[config.mk]
export PLATFORM = ihp-sg13g2
export DESIGN_NAME = flash_multi_flat
export DESIGN_NICKNAME = d
export VERILOG_FILES = /design/src/rtl/flash_multi_if.sv /design/src/rtl/flash_multi.sv /design/src/flat_wrapper.sv
export SDC_FILE = /design/constraint.sdc
export NUM_CORES = 1
export LEC_CHECK = 0
export BUFFER_PORTS_ARGS = -buffer_cell sg13g2_buf_4
export CAP_MARGIN = 20
export CORE_ASPECT_RATIO = 1.2
export CORE_MARGIN = 30
export CORE_UTILIZATION = 35
export CTS_CLUSTER_DIAMETER = 120
export DETAILED_ROUTE_END_ITERATION = 10
export GPL_TIMING_DRIVEN = 0
export HOLD_SLACK_MARGIN = 0.02
export MAX_ROUTING_LAYER = Metal4
export PLACE_DENSITY = 0.49
export SYNTH_ARGS = -nofsm -noshare
export SYNTH_HDL_FRONTEND = slang
export SYNTH_SLANG_ARGS = --single-unit
[constraint.sdc]
create_clock -name clk -period 1.25 [get_ports clk]
set_clock_uncertainty 0.2 [all_clocks]
set_input_delay 0.0625 -clock clk [delete_from_list [all_inputs] [get_ports clk]]
set_output_delay 0.0625 -clock clk [all_outputs]
set_load 0.02 [all_outputs]
[src/rtl/flash_multi_if.sv]
// flash_multi_if: switch/mode inputs and LED/busy/done outputs for a bank of flash channels
interface flash_multi_if #(parameter int CH = 4);
    logic [CH-1:0] sw;
    logic [CH-1:0] mode;
    logic [CH-1:0] ld;
    logic [CH-1:0] busy;
    logic [CH-1:0] done;
    modport master (output sw, mode, input ld, busy, done);
    modport slave (input sw, mode, output ld, busy, done);
endinterface

[src/rtl/flash_multi.sv]
// flash_multi: independent per-channel LED flashers, one-shot burst or continuous while held
module flash_multi #(
    parameter int CH      = 4,
    parameter int ON_CYC  = 4,
    parameter int OFF_CYC = 4,
    parameter int PULSES  = 3
) (
    input logic         clk,
    input logic         rst,
    flash_multi_if.slave bus
);
    localparam int MX = (ON_CYC > OFF_CYC ? ON_CYC : OFF_CYC) > PULSES ?
                        (ON_CYC > OFF_CYC ? ON_CYC : OFF_CYC) : PULSES;
    localparam int CW = $clog2(MX + 1);
    typedef enum logic [1:0] {IDLE = 2'd0, ON = 2'd1, OFF = 2'd2} state_t;
    state_t        st_q [CH];
    state_t        st_d [CH];
    logic [CW-1:0] cnt_q [CH];
    logic [CW-1:0] cnt_d [CH];
    logic [CW-1:0] pc_q [CH];
    logic [CW-1:0] pc_d [CH];
    logic [CH-1:0] sw_q, mode_q, mode_d, ld_q, busy_q, done_q;
    always_comb begin
        st_d   = st_q;
        cnt_d  = cnt_q;
        pc_d   = pc_q;
        mode_d = mode_q;
        for (int i = 0; i < CH; i++) begin
            case (st_q[i])
                IDLE: if (bus.sw[i] && !sw_q[i]) begin
                    st_d[i]   = ON;
                    cnt_d[i]  = '0;
                    pc_d[i]   = '0;
                    mode_d[i] = bus.mode[i];
                end
                ON: begin
                    st_d[i]  = cnt_q[i] == CW'(ON_CYC - 1) ? OFF : ON;
                    cnt_d[i] = cnt_q[i] == CW'(ON_CYC - 1) ? '0 : cnt_q[i] + CW'(1);
                end
                OFF: if (cnt_q[i] == CW'(OFF_CYC - 1)) begin
                    cnt_d[i] = '0;
                    // continuous mode decides on the live switch; one-shot on completed pulses
                    st_d[i]  = (mode_q[i] ? !bus.sw[i] : pc_q[i] == CW'(PULSES - 1)) ? IDLE : ON;
                    pc_d[i]  = mode_q[i] ? pc_q[i] : pc_q[i] + CW'(1);
                end else cnt_d[i] = cnt_q[i] + CW'(1);
                default: st_d[i] = IDLE;
            endcase
        end
    end
    always_ff @(posedge clk) begin
        sw_q <= bus.sw;
        if (rst) begin
            for (int i = 0; i < CH; i++) begin
                st_q[i]  <= IDLE;
                cnt_q[i] <= '0;
                pc_q[i]  <= '0;
            end
            mode_q <= '0;
            ld_q   <= '0;
            busy_q <= '0;
            done_q <= '0;
        end else begin
            st_q   <= st_d;
            cnt_q  <= cnt_d;
            pc_q   <= pc_d;
            mode_q <= mode_d;
            for (int i = 0; i < CH; i++) begin
                ld_q[i]   <= st_d[i] == ON;
                busy_q[i] <= st_d[i] != IDLE;
                done_q[i] <= st_q[i] == OFF && st_d[i] == IDLE;
            end
        end
    end
    assign bus.ld   = ld_q;
    assign bus.busy = busy_q;
    assign bus.done = done_q;
endmodule

[src/flat_wrapper.sv]
// flat-port wrapper written by rule: the top's interface ports become plain ports
module flash_multi_flat 
#(
    parameter int CH      = 4,
    parameter int ON_CYC  = 4,
    parameter int OFF_CYC = 4,
    parameter int PULSES  = 3
)
  (clk, rst, bus_sw, bus_mode, bus_ld, bus_busy, bus_done);
  flash_multi_if #(.CH(CH)) bus_i ();
  input logic clk;
  input logic rst;
  input wire logic [$bits(bus_i.sw)-1:0] bus_sw;
  input wire logic [$bits(bus_i.mode)-1:0] bus_mode;
  output wire logic [$bits(bus_i.ld)-1:0] bus_ld;
  output wire logic [$bits(bus_i.busy)-1:0] bus_busy;
  output wire logic [$bits(bus_i.done)-1:0] bus_done;
  assign bus_i.sw = bus_sw;
  assign bus_i.mode = bus_mode;
  assign bus_ld = bus_i.ld;
  assign bus_busy = bus_i.busy;
  assign bus_done = bus_i.done;
  flash_multi #(.CH(CH), .ON_CYC(ON_CYC), .OFF_CYC(OFF_CYC), .PULSES(PULSES)) u_core (.clk(clk), .rst(rst), .bus(bus_i));
endmodule
==> results by stage, run 1 <==
Run:
- The max capacitance violation total is 0.

Logic synthesis:
- The synthesized area per cell is 15.72 µm².
- The largest area contributor in the synthesized netlist is dfrbpq_1.
- The cell count after synthesis is roughly 300.
- The netlist area before placement is between 0.004 and 0.005 mm².
- For this run, the number of Yosys warnings is 1.
- Sorting the synthesized cells by area gives the leading types as dfrbpq_1 (49%), nor2_1 (5.6%), a21oi_1 (5.5%).
- The sequential cell area fraction in the yosys report is 0.4887.
- The flip-flop and latch count after synthesis is 48.
- The count of distinct cell types in the synthesized netlist is 32.
- The share of synthesized area in the top cell type comes to 0.4887.

Status:
- The flow ran to the end, and the final reports show no timing, DRC or antenna violations.

Placed design:
- Routability-driven placement finished with a final weighted congestion of 0.5999.
- Once placement finished, the instance area stood at 0.005538 mm².
- The HPWL after detailed placement is 6506 µm.
- The number of buffers inserted by port buffering is 21.

Floorplan:
- The initial utilization of the core area, before any placement, comes to 0.3620.
- The die height is roughly 190 µm.
- The die extent in x is approximately 170 µm.
- The full die area is between 0.03 and 0.04 mm².
- During tapcell insertion the tool placed 0 well taps.
- The total core area is 0.01329 mm².
- 22 I/O pins were placed.
- The total number of placement rows is 33.

Hold path:
- The startpoint of the lowest-slack hold path is u_core.cnt_q[8].
- The worst min-delay path category is register to register.

Clocking:
- The later pin in the worst-skew pair is clocked with a latency of 0.23 ns.
- After clock tree synthesis, the clock-pin slew on the worst setup and hold paths is approximately 0.05 ns.
- In this run the clock root is driven by a buf_4.
- In this run the deepest clock path goes through 2 buffers.
- The H-tree was split into 3 levels.
- The clock tree from TritonCTS is built.
- Buffers inserted during clock tree synthesis total 9.
- Clock tree synthesis found a total of 48 sinks.

Global route:
- The number of antenna violations at the first check in global routing is 0.
- The total global routing overflow is 0.
- The global-route wire length before repair is approximately 14,000 µm.
- The pin count of the biggest net entering global routing is 9.
- The via count of the first global-routing pass is 2,206.
- Across every metal layer, demand over resource in global routing totals 0.05256.

Critical path:
- The reg-to-reg startpoint is u_core.cnt_q[2].
- The type of destination of the critical path is a register.
- The worst setup path is launched from a register.
- The maximum net fanout on the critical path is 8.
- The critical path starts at u_core.cnt_q[2].
- Walking the worst path, the cells encountered are nand3b_1, buf_4, buf_8, nor4_2, mux2_1, o21ai_1.
- Data on the critical path arrives at its endpoint at between 1 and 1.5 ns.
- At the worst endpoint, the required time is between 1 and 1.5 ns.
- For this design, the slowest cell found on the critical path is mux2_1.
- The largest single stage delay on the critical path is 0.19 ns.
- The critical path is of the register to register type.

Timing:
- Dividing the final minimum period by the clock period gives 0.9446.
- The final hold violation count came to 0.
- The final-report max-slew violation count is 0.
- In the final timing run, aggregate negative setup slack is 0 ns.
- Setup repair after global routing left no endpoint under its margin.
- Counting I/O delays and the setup requirement, the final critical path takes 1.181 ns.
- The number of failing setup endpoints in the final timing report is 0.
- The actual transition at the worst max-transition pin is ~0.23 ns.
- The worst slew slack as a fraction of its limit is 0.9068.
- The tightest hold path in the finished design has a slack of 0.08268 ns.
- The timing-limited maximum frequency is about 0.85 GHz.
- The max-fanout violation count is 0.

Detailed routing:
- In the routed design, unresolved DRC markers number 0.
- The total length of routed wires is between 8000 and 9000 µm.
- For this block, the initial DRC count from the detailed router was 79.
- The routed layout has 2,178 vias.
- Summed over all nets, wire length on Metal4 after detailed routing comes to approximately 120 µm.
- The sum of routed wire segments on Metal2 is 4964 µm.
- The count of nets left with antenna violations once routing finished came out at 0.
- In the detailed route, the total length drawn on Metal3 is between 3000 and 4000 µm.
- After detailed routing, the average wire length per cell comes to around 21 µm.
- Using the TritonRoute via totals, the vias-per-cell ratio works out to between 5 and 6.
- The first TritonRoute pass finished after 4 iterations.

Final layout:
- The layout-stage area growth over the synthesis result is 23.38%.
- The end-of-flow core utilization is 0.4466.
- The area of all placed cells without fillers is approximately 0.0059 mm².
- The share of post-route cells with drive strength above 1 is 0.1667.
- The net count of the finished layout is 420.
- The antenna diode count is 0.

Power and ir drop:
- For this design the static power due to leakage is 479.3 nW.
- Overall power consumption after layout is estimated at between 2 and 3 mW.
- For this design the ratio of total power to cell area is 501.4 mW/mm².
- The worst supply voltage drop on vdd is roughly 0.0035 V.
[cell type report]
| class | count | area, µm² |
|---|---|---|
| multi-input cells | 219 | 2161 |
| repair buffers | 46 | 633.2 |
| inverters | 20 | 110.7 |
| tie cells | 48 | 348.4 |
| fillers | 842 | 7356 |
| flip-flops and latches | 48 | 2364 |
| plain buffers | 18 | 188.7 |
| clock buffers | 9 | 130.6 |
[logic make-up after synthesis]
logic type,after synthesis,share of synthesized area
and+or+nand+nor,140,0.2730
AOI/OAI and AO/OA,69,0.1398
DFF,48,0.4887
buffers and inverters,38,0.06185
muxes,6,0.02300
xor gates and xnor gates,4,0.01207
other,1,0.001508
[Yosys cell counts (all sizes together)]
master	number
nor2b	19
or3	1
a21o	6
nor4	19
nand3b	8
nand2	22
or4	2
a22oi	11
o21ai	22
nor3	7
nand3	3
buf	18
dfrbpq	48
nand2b	11
xnor2	4
a21oi	30
nor2	39
or2	4
and2	5
mux2	6
tiehi	1
inv	20
[worst max-delay path, delay by kind of cell (launching register included)]
kind                   cells  cell delay [ns]
AND/OR/NAND/NOR            2             0.26
multiplexers               1             0.19
flip-flops                 1             0.18
buffers and inverters      2             0.17
AO/OA/AOI/OAI              1             0.04
[sequential cells by signal, summed over array words and instances, names as in the netlist]
signal           cells
u_core.sw_q          4
u_core.st_q          8
u_core.pc_q         12
u_core.cnt_q        12
u_core.bus.done      4
u_core.bus.busy      4
u_core.mode_q        4
[routing by layer]
metal   global-route usage  vias up  share of wire
Metal5                   -        -              0
Metal4                   0        0          0.015
Metal3             0.05654       30           0.40
Metal2             0.09999      906           0.58
Metal1                   -     1242              -
[worst paths after layout]
| path | depth (start not counted) | slack [ns] | end |
|---|---|---|---|
| min reg2reg | 2 | 0.08 | u_core.cnt_q[8] |
| max reg2reg | 6 | 0.07 | u_core.pc_q[1] |
| max | 6 | 0.07 | u_core.pc_q[1] |
| min | 2 | 0.08 | u_core.cnt_q[8] |
[power breakdown]
group / internal [mW] / switching, mW
registers: 2.12 / 0.0231
clock network: 0.265 / 0.343
logic: 0.110 / 0.119
total: 2.49 / 0.484
[metrics by stage]
step	setup WS [ns]	std cells
6_report	0.06931	408
5_1_grt	0.003517	408
4_1_cts	0.01364	404
3_5_place_dp	-0.06445	385
3_3_place_gp	0.1198	374
2_1_floorplan	0.1969	353
[cell usage in the layout (no fill, tap or decap), types with 2 or more instances in the layout]
cell type,netlist,layout
tiehi,1,48
dfrbpq_1,48,41
buf_4,5,38
nor2_1,37,36
a21oi_1,29,29
nand2_1,22,22
o21ai_1,22,22
inv_1,20,19
buf_1,9,18
nor2b_1,17,17
nor4_1,15,15
a22oi_1,11,11
dlygate4sd3_1,0,10
nand2b_1,9,9
nand3b_1,8,8
dfrbpq_2,0,7
nor3_1,6,6
a21o_1,6,6
mux2_1,5,5
and2_1,5,5
buf_2,3,4
nor4_2,4,4
xnor2_1,4,4
nand3_1,3,3
or2_1,4,3
nor2_2,2,3
buf_8,1,3
nor2b_2,2,2
nand2b_2,2,2
or4_1,2,2
[repair_timing]
item / CTS / global route
gates resized for setup: 6 / 17
hold buffers: 10 / 0
endpoints found under the setup margin: 8 / 14
pin swaps: 0 / 6
hold endpoints to repair: 24 / 0
setup buffers: 0 / 4
(Power assumes the default switching activity.)
==> run 2, diff against run 1 <==
--- a/config.mk
+++ b/config.mk
@@ -5,7 +5,7 @@
 export SDC_FILE = /design/constraint.sdc
 export NUM_CORES = 1
 export LEC_CHECK = 0
-export BUFFER_PORTS_ARGS = -buffer_cell sg13g2_buf_4
+export BUFFER_PORTS_ARGS = -buffer_cell sg13g2_buf_1
 export CAP_MARGIN = 20
 export CORE_ASPECT_RATIO = 1.2
 export CORE_MARGIN = 30
@@ -16,6 +16,7 @@
 export HOLD_SLACK_MARGIN = 0.02
 export MAX_ROUTING_LAYER = Metal4
 export PLACE_DENSITY = 0.49
+export SLEW_MARGIN = 30
 export SYNTH_ARGS = -nofsm -noshare
 export SYNTH_HDL_FRONTEND = slang
 export SYNTH_SLANG_ARGS = --single-unit
==> run 2 against run 1 <==
Net effect: power decreased by 0.67%; setup slack lost 0.021 ns; via count increased by 2.6%; register-to-register slack worse by 0.02 ns; highest routed layer unchanged; non-clock buffer count shrank 1; critical path depth unchanged; critical path type unchanged; sequential power hardly changed; utilization down 1.4 points; maximum frequency shrank 1.8%; sequential share of layout area grew 1.2 points.
==> results by stage, run 2 (same netlist as run 1, synthesis figures left out) <==
Status:
- Run status: completed (unchanged).

Critical path:
- The reg-to-reg startpoint is u_core.cnt_q[6] (was u_core.cnt_q[2]).
- The gate family responsible for the most delay along the worst path is simple AND/OR/NAND/NOR gates (unchanged).
- The maximum net fanout on the critical path is 8 (unchanged).
- The depth of the worst register-to-register path is 6 (unchanged).
- The worst endpoint data arrival time is 1.11 ns (was 1.08 ns).
- The number of buffers and inverters on the critical path is 2 (unchanged).
- The sort of element at the start of the critical path is a register (unchanged).
- The type of destination of the critical path was a register (unchanged).
- The slowest stage cell on the critical path was dfrbpq_2 (was mux2_1).
- The data required time at the worst endpoint was 1.16 ns (was 1.15 ns).
- Worst-path cell chain: nand3b_1, buf_4, buf_2, or4_1, a21o_1, a21oi_2 (was nand3b_1, buf_4, buf_8, nor4_2, mux2_1, o21ai_1).
- The classification of the worst setup path is register to register (unchanged).
- The delay contributed by the slowest stage of the critical path came to 0.21 ns (was 0.19 ns).
- The end of the worst register-to-register path is u_core.pc_q[8] (was u_core.pc_q[1]).
- The flop-to-flop setup slack came to 0.05 ns (was 0.07 ns).

Floorplan:
- The die extent in x is 167.0 µm (unchanged).
- The total core area is 0.01329 mm² (unchanged).
- The full die area is 0.03148 mm² (unchanged).
- The initial cell density of the core came to 0.3620 (unchanged).
- The number of well taps is 0 (unchanged).
- The total number of placement rows is 33 (unchanged).
- The number of primary I/O pins is 22 (unchanged).
- The die height is 188.4 µm (unchanged).

Hold path:
- The number of instances on the worst hold path came to 2 (unchanged).
- The worst hold path endpoint was u_core.cnt_q[8] (unchanged).
- The worst min-delay path category is register to register (unchanged).
- The startpoint of the lowest-slack hold path is u_core.cnt_q[8] (unchanged).

Placed design:
- The cell area after placement was 0.005385 mm² (was 0.005538 mm²).
- The number of buffers inserted by port buffering came to 21 (unchanged).
- The post-placement cell count is 385 (unchanged).
- The setup slack after placement is -0.07037 ns (was -0.06445 ns).
- The weighted congestion at the end of routability-driven global placement is 0.5962 (was 0.5999).
- The HPWL after detailed placement was 6514 µm (was 6506 µm).

Detailed routing:
- The total length of routed wires is 8615 µm (was 8543 µm).
- The detailed-route wire length per cell is 21.17 µm (was 20.94 µm).
- The starting DRC count in detailed routing is 76 (was 79).
- The sum of routed wire segments on Metal2 is 4917 µm (was 4964 µm).
- The mean number of vias per cell is 5.489 (was 5.338).
- The Metal4 routed wirelength is 63 µm (was 124 µm).
- The number of optimization iterations in the first detailed-route pass is 4 (unchanged).
- The number of vias in the routed layout was 2,234 (was 2,178).
- The remaining design rule violation count came to 0 (unchanged).
- The remaining antenna violation count after routing was 0 (unchanged).
- The routed length on Metal3 came to 3634 µm (was 3454 µm).

Power and ir drop:
- The worst supply voltage drop on vdd is 0.005152 V (was 0.003544 V).
- The power density relative to cell area is 514.2 mW/mm² (was 501.4 mW/mm²).
- The leakage power is 490.2 nW (was 479.3 nW).
- The total chip power came to 2.956 mW (was 2.976 mW).

Timing:
- The number of failing setup endpoints in the final timing report is 0 (unchanged).
- The minimum clock period after layout is 1.202 ns (was 1.181 ns).
- The setup slack after layout is 0.04798 ns (was 0.06931 ns).
- The final hold slack is 0.08164 ns (was 0.08268 ns).
- The final-report max-slew violation count was 0 (unchanged).
- The actual transition at the worst max-transition pin is 0.2440 ns (was 0.2337 ns).
- The worst slew slack as a fraction of its limit is 0.9027 (was 0.9068).
- The max-fanout violation count is 0 (unchanged).
- RSZ-0062 raised after global routing: true (was false).
- The sum of negative setup slack is 0 ns (unchanged).
- The portion of the clock cycle consumed by the worst path in the final layout is 0.9616 (was 0.9446).
- The final hold violation count is 0 (unchanged).
- The timing-limited maximum frequency is 0.8319 GHz (was 0.8470 GHz).

Final layout:
- Leading cell types in the layout, fill and taps excluded: tiehi (48), dfrbpq_1 (43), buf_1 (38), nor2_1 (37), a21oi_1 (29) (was tiehi (48), dfrbpq_1 (41), buf_4 (38), nor2_1 (36), a21oi_1 (29)).
- The net total in the final layout came to 419 (was 420).
- The layout-stage area growth over the synthesis result is 19.49% (was 23.38%).
- The end-of-flow core utilization came to 0.4326 (was 0.4466).
- The most frequent standard cell in the layout excluding fill and tap cells was tiehi (unchanged).
- The antenna diode count is 0 (unchanged).
- The area of all placed cells without fillers was 0.005750 mm² (was 0.005937 mm²).
- Largest registers in the final layout: u_core.cnt_q x12, u_core.pc_q x12, u_core.st_q x8 (unchanged).
- The filler-free cell count of the finished design was 407 (was 408).
- The share of post-route cells with drive strength above 1 is 0.1081 (was 0.1667).

Clocking:
- The number of H-tree levels is 3 (unchanged).
- The clock net sink count was 48 (unchanged).
- The buffer type at the clock tree root is buf_4 (unchanged).
- The latest clock arrival within the worst-skew pair is 0.23 ns (about the same).
- The clock tree from TritonCTS is built (unchanged).
- The total clock buffers created by CTS is 9 (unchanged).
- The buffer depth of the longest clock path was 2 (unchanged).
- The clock slew at the register clock pins of the worst setup and hold paths is 0.05 ns (about the same).

Global route:
- The number of antenna violations at the first check in global routing is 0 (unchanged).
- The total global routing overflow came to 0 (unchanged).
- The pin count of the biggest net entering global routing is 9 (unchanged).
- The via count of the first global-routing pass came to 2,246 (was 2,206).
- The global-route wire length before repair is 14,120 µm (was 13,930 µm).
- The overall track demand over capacity in global routing was 0.05358 (was 0.05256).

Run:
- The max capacitance violation total is 0 (unchanged).
-- run 2: cell types whose count changed in the layout (fill, tap and decap cells not counted), sizes merged --
cell	before	now
buf	63	62
-- run 2: power by group --
part           internal [mW]  switching [mW]
clock network          0.265           0.342
registers               2.12          0.0234
logic                 0.0913           0.119
-- run 2: tightest hold or removal path: cells and delay by family, from the launching register on --
kind | cells | cell delay, ns
buffers and inverters | 1 | 0.03
DFF | 1 | 0.18
and+or+nand+nor | 1 | 0.04
-- run 2: per-layer routing --
layer	global-route usage	part of all wire	up-vias
Metal5	-	0	-
Metal4	0	0.0073	0
Metal3	0.05807	0.42	23
Metal2	0.1014	0.57	973
Metal1	-	-	1238
-- run 2: worst max path at each step --
stage               startpoint         endpoint  depth (start not counted)
4_1_cts         u_core.st_q[7]  u_core.cnt_q[9]                          6
5_1_grt         u_core.st_q[7]  u_core.cnt_q[9]                          6
6_report       u_core.cnt_q[6]   u_core.pc_q[8]                          6
3_3_place_gp   u_core.cnt_q[0]   u_core.pc_q[1]                          5
3_5_place_dp    u_core.st_q[1]   u_core.pc_q[1]                          6
2_1_floorplan  u_core.cnt_q[9]  u_core.pc_q[11]                          5
-- run 2: timing repair --
item	4_1_cts	5_1_grt
pin swaps	0	2
endpoints found under the setup margin	8	14
setup buffers	0	3
hold endpoints to repair	21	0
resized for setup	6	12
hold buffers	10	0
-- run 2: area by class of cell --
type,instances,area (µm²)
buffer,18,188.7
clock buffer,9,130.6
fill,836,7542
inverter,20,114.3
multi-input combinational,219,2157
sequential,48,2361
tie,48,348.4
timing repair buffer,45,450.0
==> run 3, diff against run 2 <==
--- a/config.mk
+++ b/config.mk
@@ -16,6 +16,7 @@
 export HOLD_SLACK_MARGIN = 0.02
 export MAX_ROUTING_LAYER = Metal4
 export PLACE_DENSITY = 0.49
+export SETUP_SLACK_MARGIN = 0.4
 export SLEW_MARGIN = 30
 export SYNTH_ARGS = -nofsm -noshare
 export SYNTH_HDL_FRONTEND = slang
==> run 3 against run 2 <==
Net effect: the run now ends with negative hold slack unresolved; via count up 10%; worst hold slack worse by 0.13 ns; wire length up 13%; register-to-register slack better by 0.04 ns; utilization up 9.5 points; critical path depth up 2; cell count up 15%; sequential share of layout area down 7.0 points; critical path type unchanged.
==> results by stage, run 3 (same netlist as run 1, synthesis figures left out) <==
Timing:
- The final hold violation count is 3 (was 0).
- The final-report max-slew violation count was 0 (unchanged).
- RSZ-0062 raised after global routing: true (unchanged).
- The actual transition at the worst max-transition pin is 0.2229 ns (was 0.2440 ns).
- The number of failing setup endpoints in the final timing report is 0 (unchanged).
- The minimum clock period after layout is 1.163 ns (was 1.202 ns).
- The portion of the clock cycle consumed by the worst path in the final layout is 0.9307 (was 0.9616).
- The worst slew slack as a fraction of its limit is 0.9111 (was 0.9027).
- The max-fanout violation count is 0 (unchanged).
- The timing-limited maximum frequency is 0.8596 GHz (was 0.8319 GHz).
- The final hold slack is -0.05218 ns (was 0.08164 ns).

Placed design:
- The cell area after placement is 0.005489 mm² (was 0.005385 mm²).
- The number of buffers inserted by port buffering is 21 (unchanged).
- The post-placement cell count is 385 (unchanged).
- The weighted congestion at the end of routability-driven global placement is 0.5867 (was 0.5962).
- The HPWL after detailed placement is 6566 µm (was 6514 µm).

Final layout:
- The net total in the final layout is 474 (was 419).
- Leading cell types in the layout, fill and taps excluded: buf_1 (63), tiehi (48), dfrbpq_1 (25), buf_2 (24) (was tiehi (48), dfrbpq_1 (43), buf_1 (38), nor2_1 (37), a21oi_1 (29)).
- The most frequent standard cell in the layout excluding fill and tap cells is buf_1 (was tiehi).
- The area of all placed cells without fillers is 0.007018 mm² (was 0.005750 mm²).
- The share of post-route cells with drive strength above 1 was 0.3205 (was 0.1081).
- The filler-free cell count of the finished design is 468 (was 407).
- The antenna diode count is 0 (unchanged).
- The end-of-flow core utilization was 0.5280 (was 0.4326).
- Largest registers in the final layout: u_core.cnt_q x12, u_core.pc_q x12, u_core.st_q x8 (unchanged).
- The layout-stage area growth over the synthesis result is 45.85% (was 19.49%).

Hold path:
- The worst min-delay path category is input pin to register (was register to register).

Floorplan:
- The die extent in x is 167.0 µm (unchanged).
- The die height came to 188.4 µm (unchanged).
- The initial cell density of the core is 0.3620 (unchanged).
- The number of primary I/O pins is 22 (unchanged).
- The total number of placement rows is 33 (unchanged).
- The full die area is 0.03148 mm² (unchanged).
- The total core area is 0.01329 mm² (unchanged).
- The number of well taps came to 0 (unchanged).

Clocking:
- The latest clock arrival within the worst-skew pair is 0.24 ns (was 0.23 ns).
- The number of H-tree levels is 3 (unchanged).
- The total clock buffers created by CTS is 9 (unchanged).
- The clock slew at the register clock pins of the worst setup and hold paths was 0.05 ns (about the same).
- The clock tree from TritonCTS is built (unchanged).
- The clock net sink count is 48 (unchanged).
- The buffer depth of the longest clock path is 2 (unchanged).
- The buffer type at the clock tree root is buf_4 (unchanged).

Global route:
- The number of antenna violations at the first check in global routing is 0 (unchanged).
- The pin count of the biggest net entering global routing is 9 (unchanged).
- The total global routing overflow is 0 (unchanged).
- The via count of the first global-routing pass is 2,417 (was 2,246).
- The overall track demand over capacity in global routing is 0.05695 (was 0.05358).
- The global-route wire length before repair is 15,030 µm (was 14,120 µm).

Power and ir drop:
- The total chip power is 3.146 mW (was 2.956 mW).
- The worst supply voltage drop on vdd is 0.005723 V (was 0.005152 V).
- The power density relative to cell area is 448.3 mW/mm² (was 514.2 mW/mm²).
- The leakage power is 432.8 nW (was 490.2 nW).

Detailed routing:
- The mean number of vias per cell is 5.265 (was 5.489).
- The Metal4 routed wirelength is 167 µm (was 63 µm).
- The remaining antenna violation count after routing came to 0 (unchanged).
- The remaining design rule violation count is 0 (unchanged).
- The routed length on Metal3 was 3729 µm (was 3634 µm).
- The detailed-route wire length per cell is 20.85 µm (was 21.17 µm).
- The sum of routed wire segments on Metal2 is 5861 µm (was 4917 µm).
- The total length of routed wires is 9758 µm (was 8615 µm).
- The number of vias in the routed layout is 2,464 (was 2,234).
- The number of optimization iterations in the first detailed-route pass is 4 (unchanged).
- The starting DRC count in detailed routing is 122 (was 76).

Critical path:
- The data required time at the worst endpoint is 1.17 ns (was 1.16 ns).
- The worst endpoint data arrival time came to 1.09 ns (was 1.11 ns).
- The classification of the worst setup path was register to register (unchanged).
- The type of destination of the critical path was a register (unchanged).
- The sort of element at the start of the critical path is a register (unchanged).
- The maximum net fanout on the critical path came to 6 (was 8).

Status:
- The final reports fail on negative hold slack.
- Run status: finished, violations left (was completed).

Run:
- The max capacitance violation total is 0 (unchanged).
-- run 3: changes by cell type in the layout (fill, tap and decap cells not counted), moves of 14 or more --
cell / before / now
buf_8: 1 / 19
dfrbpq_2: 5 / 23
buf_1: 38 / 63
nor2_2: 2 / 16
nor2_1: 37 / 23
buf_2: 5 / 24
dfrbpq_1: 43 / 25
nor4_1: 15 / 1
nor4_2: 4 / 18
-- run 3: critical path: stages, from the launching register on --
cell	delay, ns
dfrbpq_1	0.19
nand3b_1	0.11
buf_4	0.10
buf_8	0.07
buf_1	0.08
buf_8	0.08
or2_1	0.11
a22oi_1	0.08
nor2_1	0.04
-- run 3: cell type report --
class                           count  area, µm²
Buffer                             18      275.8
Multi-Input combinational cell    219       2478
Tie cell                           48      348.4
Inverter                           20      114.3
Clock buffer                       15      174.2
Sequential cell                    48       2393
Timing Repair Buffer              100       1234
Fill cell                         766       6274
-- run 3: what timing repair did --
action	CTS	global route
setup endpoints to repair	48	52
setup buffers	36	22
gates cloned	0	0
endpoints found under the hold margin	20	5
pin swaps	32	32
gates resized for setup	74	54
hold buffers	8	2
-- run 3: metal layers --
metal,GRT usage,part of all wire,vias to the layer above
Metal1,-,-,1360
Metal4,0,0.017,0
Metal5,-,0,-
Metal2,0.1158,0.60,1071
Metal3,0.05545,0.38,33
-- run 3: where the power goes --
part,internal [mW],switching (mW),total (mW)
logic,0.154,0.156,0.309
clock network,0.319,0.377,0.697
registers,2.12,0.0198,2.14
total,2.59,0.552,3.15
-- run 3: worst paths after layout --
check              startpoint         endpoint  slack [ns]  cells past startpoint
max reg2reg  u_core.cnt_q[11]   u_core.st_q[6]        0.09                      8
min                       rst   u_core.pc_q[1]       -0.05                      5
min reg2reg   u_core.cnt_q[8]  u_core.cnt_q[8]        0.09                      2
max          u_core.cnt_q[11]   u_core.st_q[6]        0.09                      8
-- run 3: per-stage QoR --
stage	setup WS, ns	setup TNS [ns]
after detailed placement	-0.05666	-0.3265
after global placement	0.1485	0
after floorplan	0.2013	0
after global routing	0.02419	0
after CTS	0.1107	0
final	0.08660	0
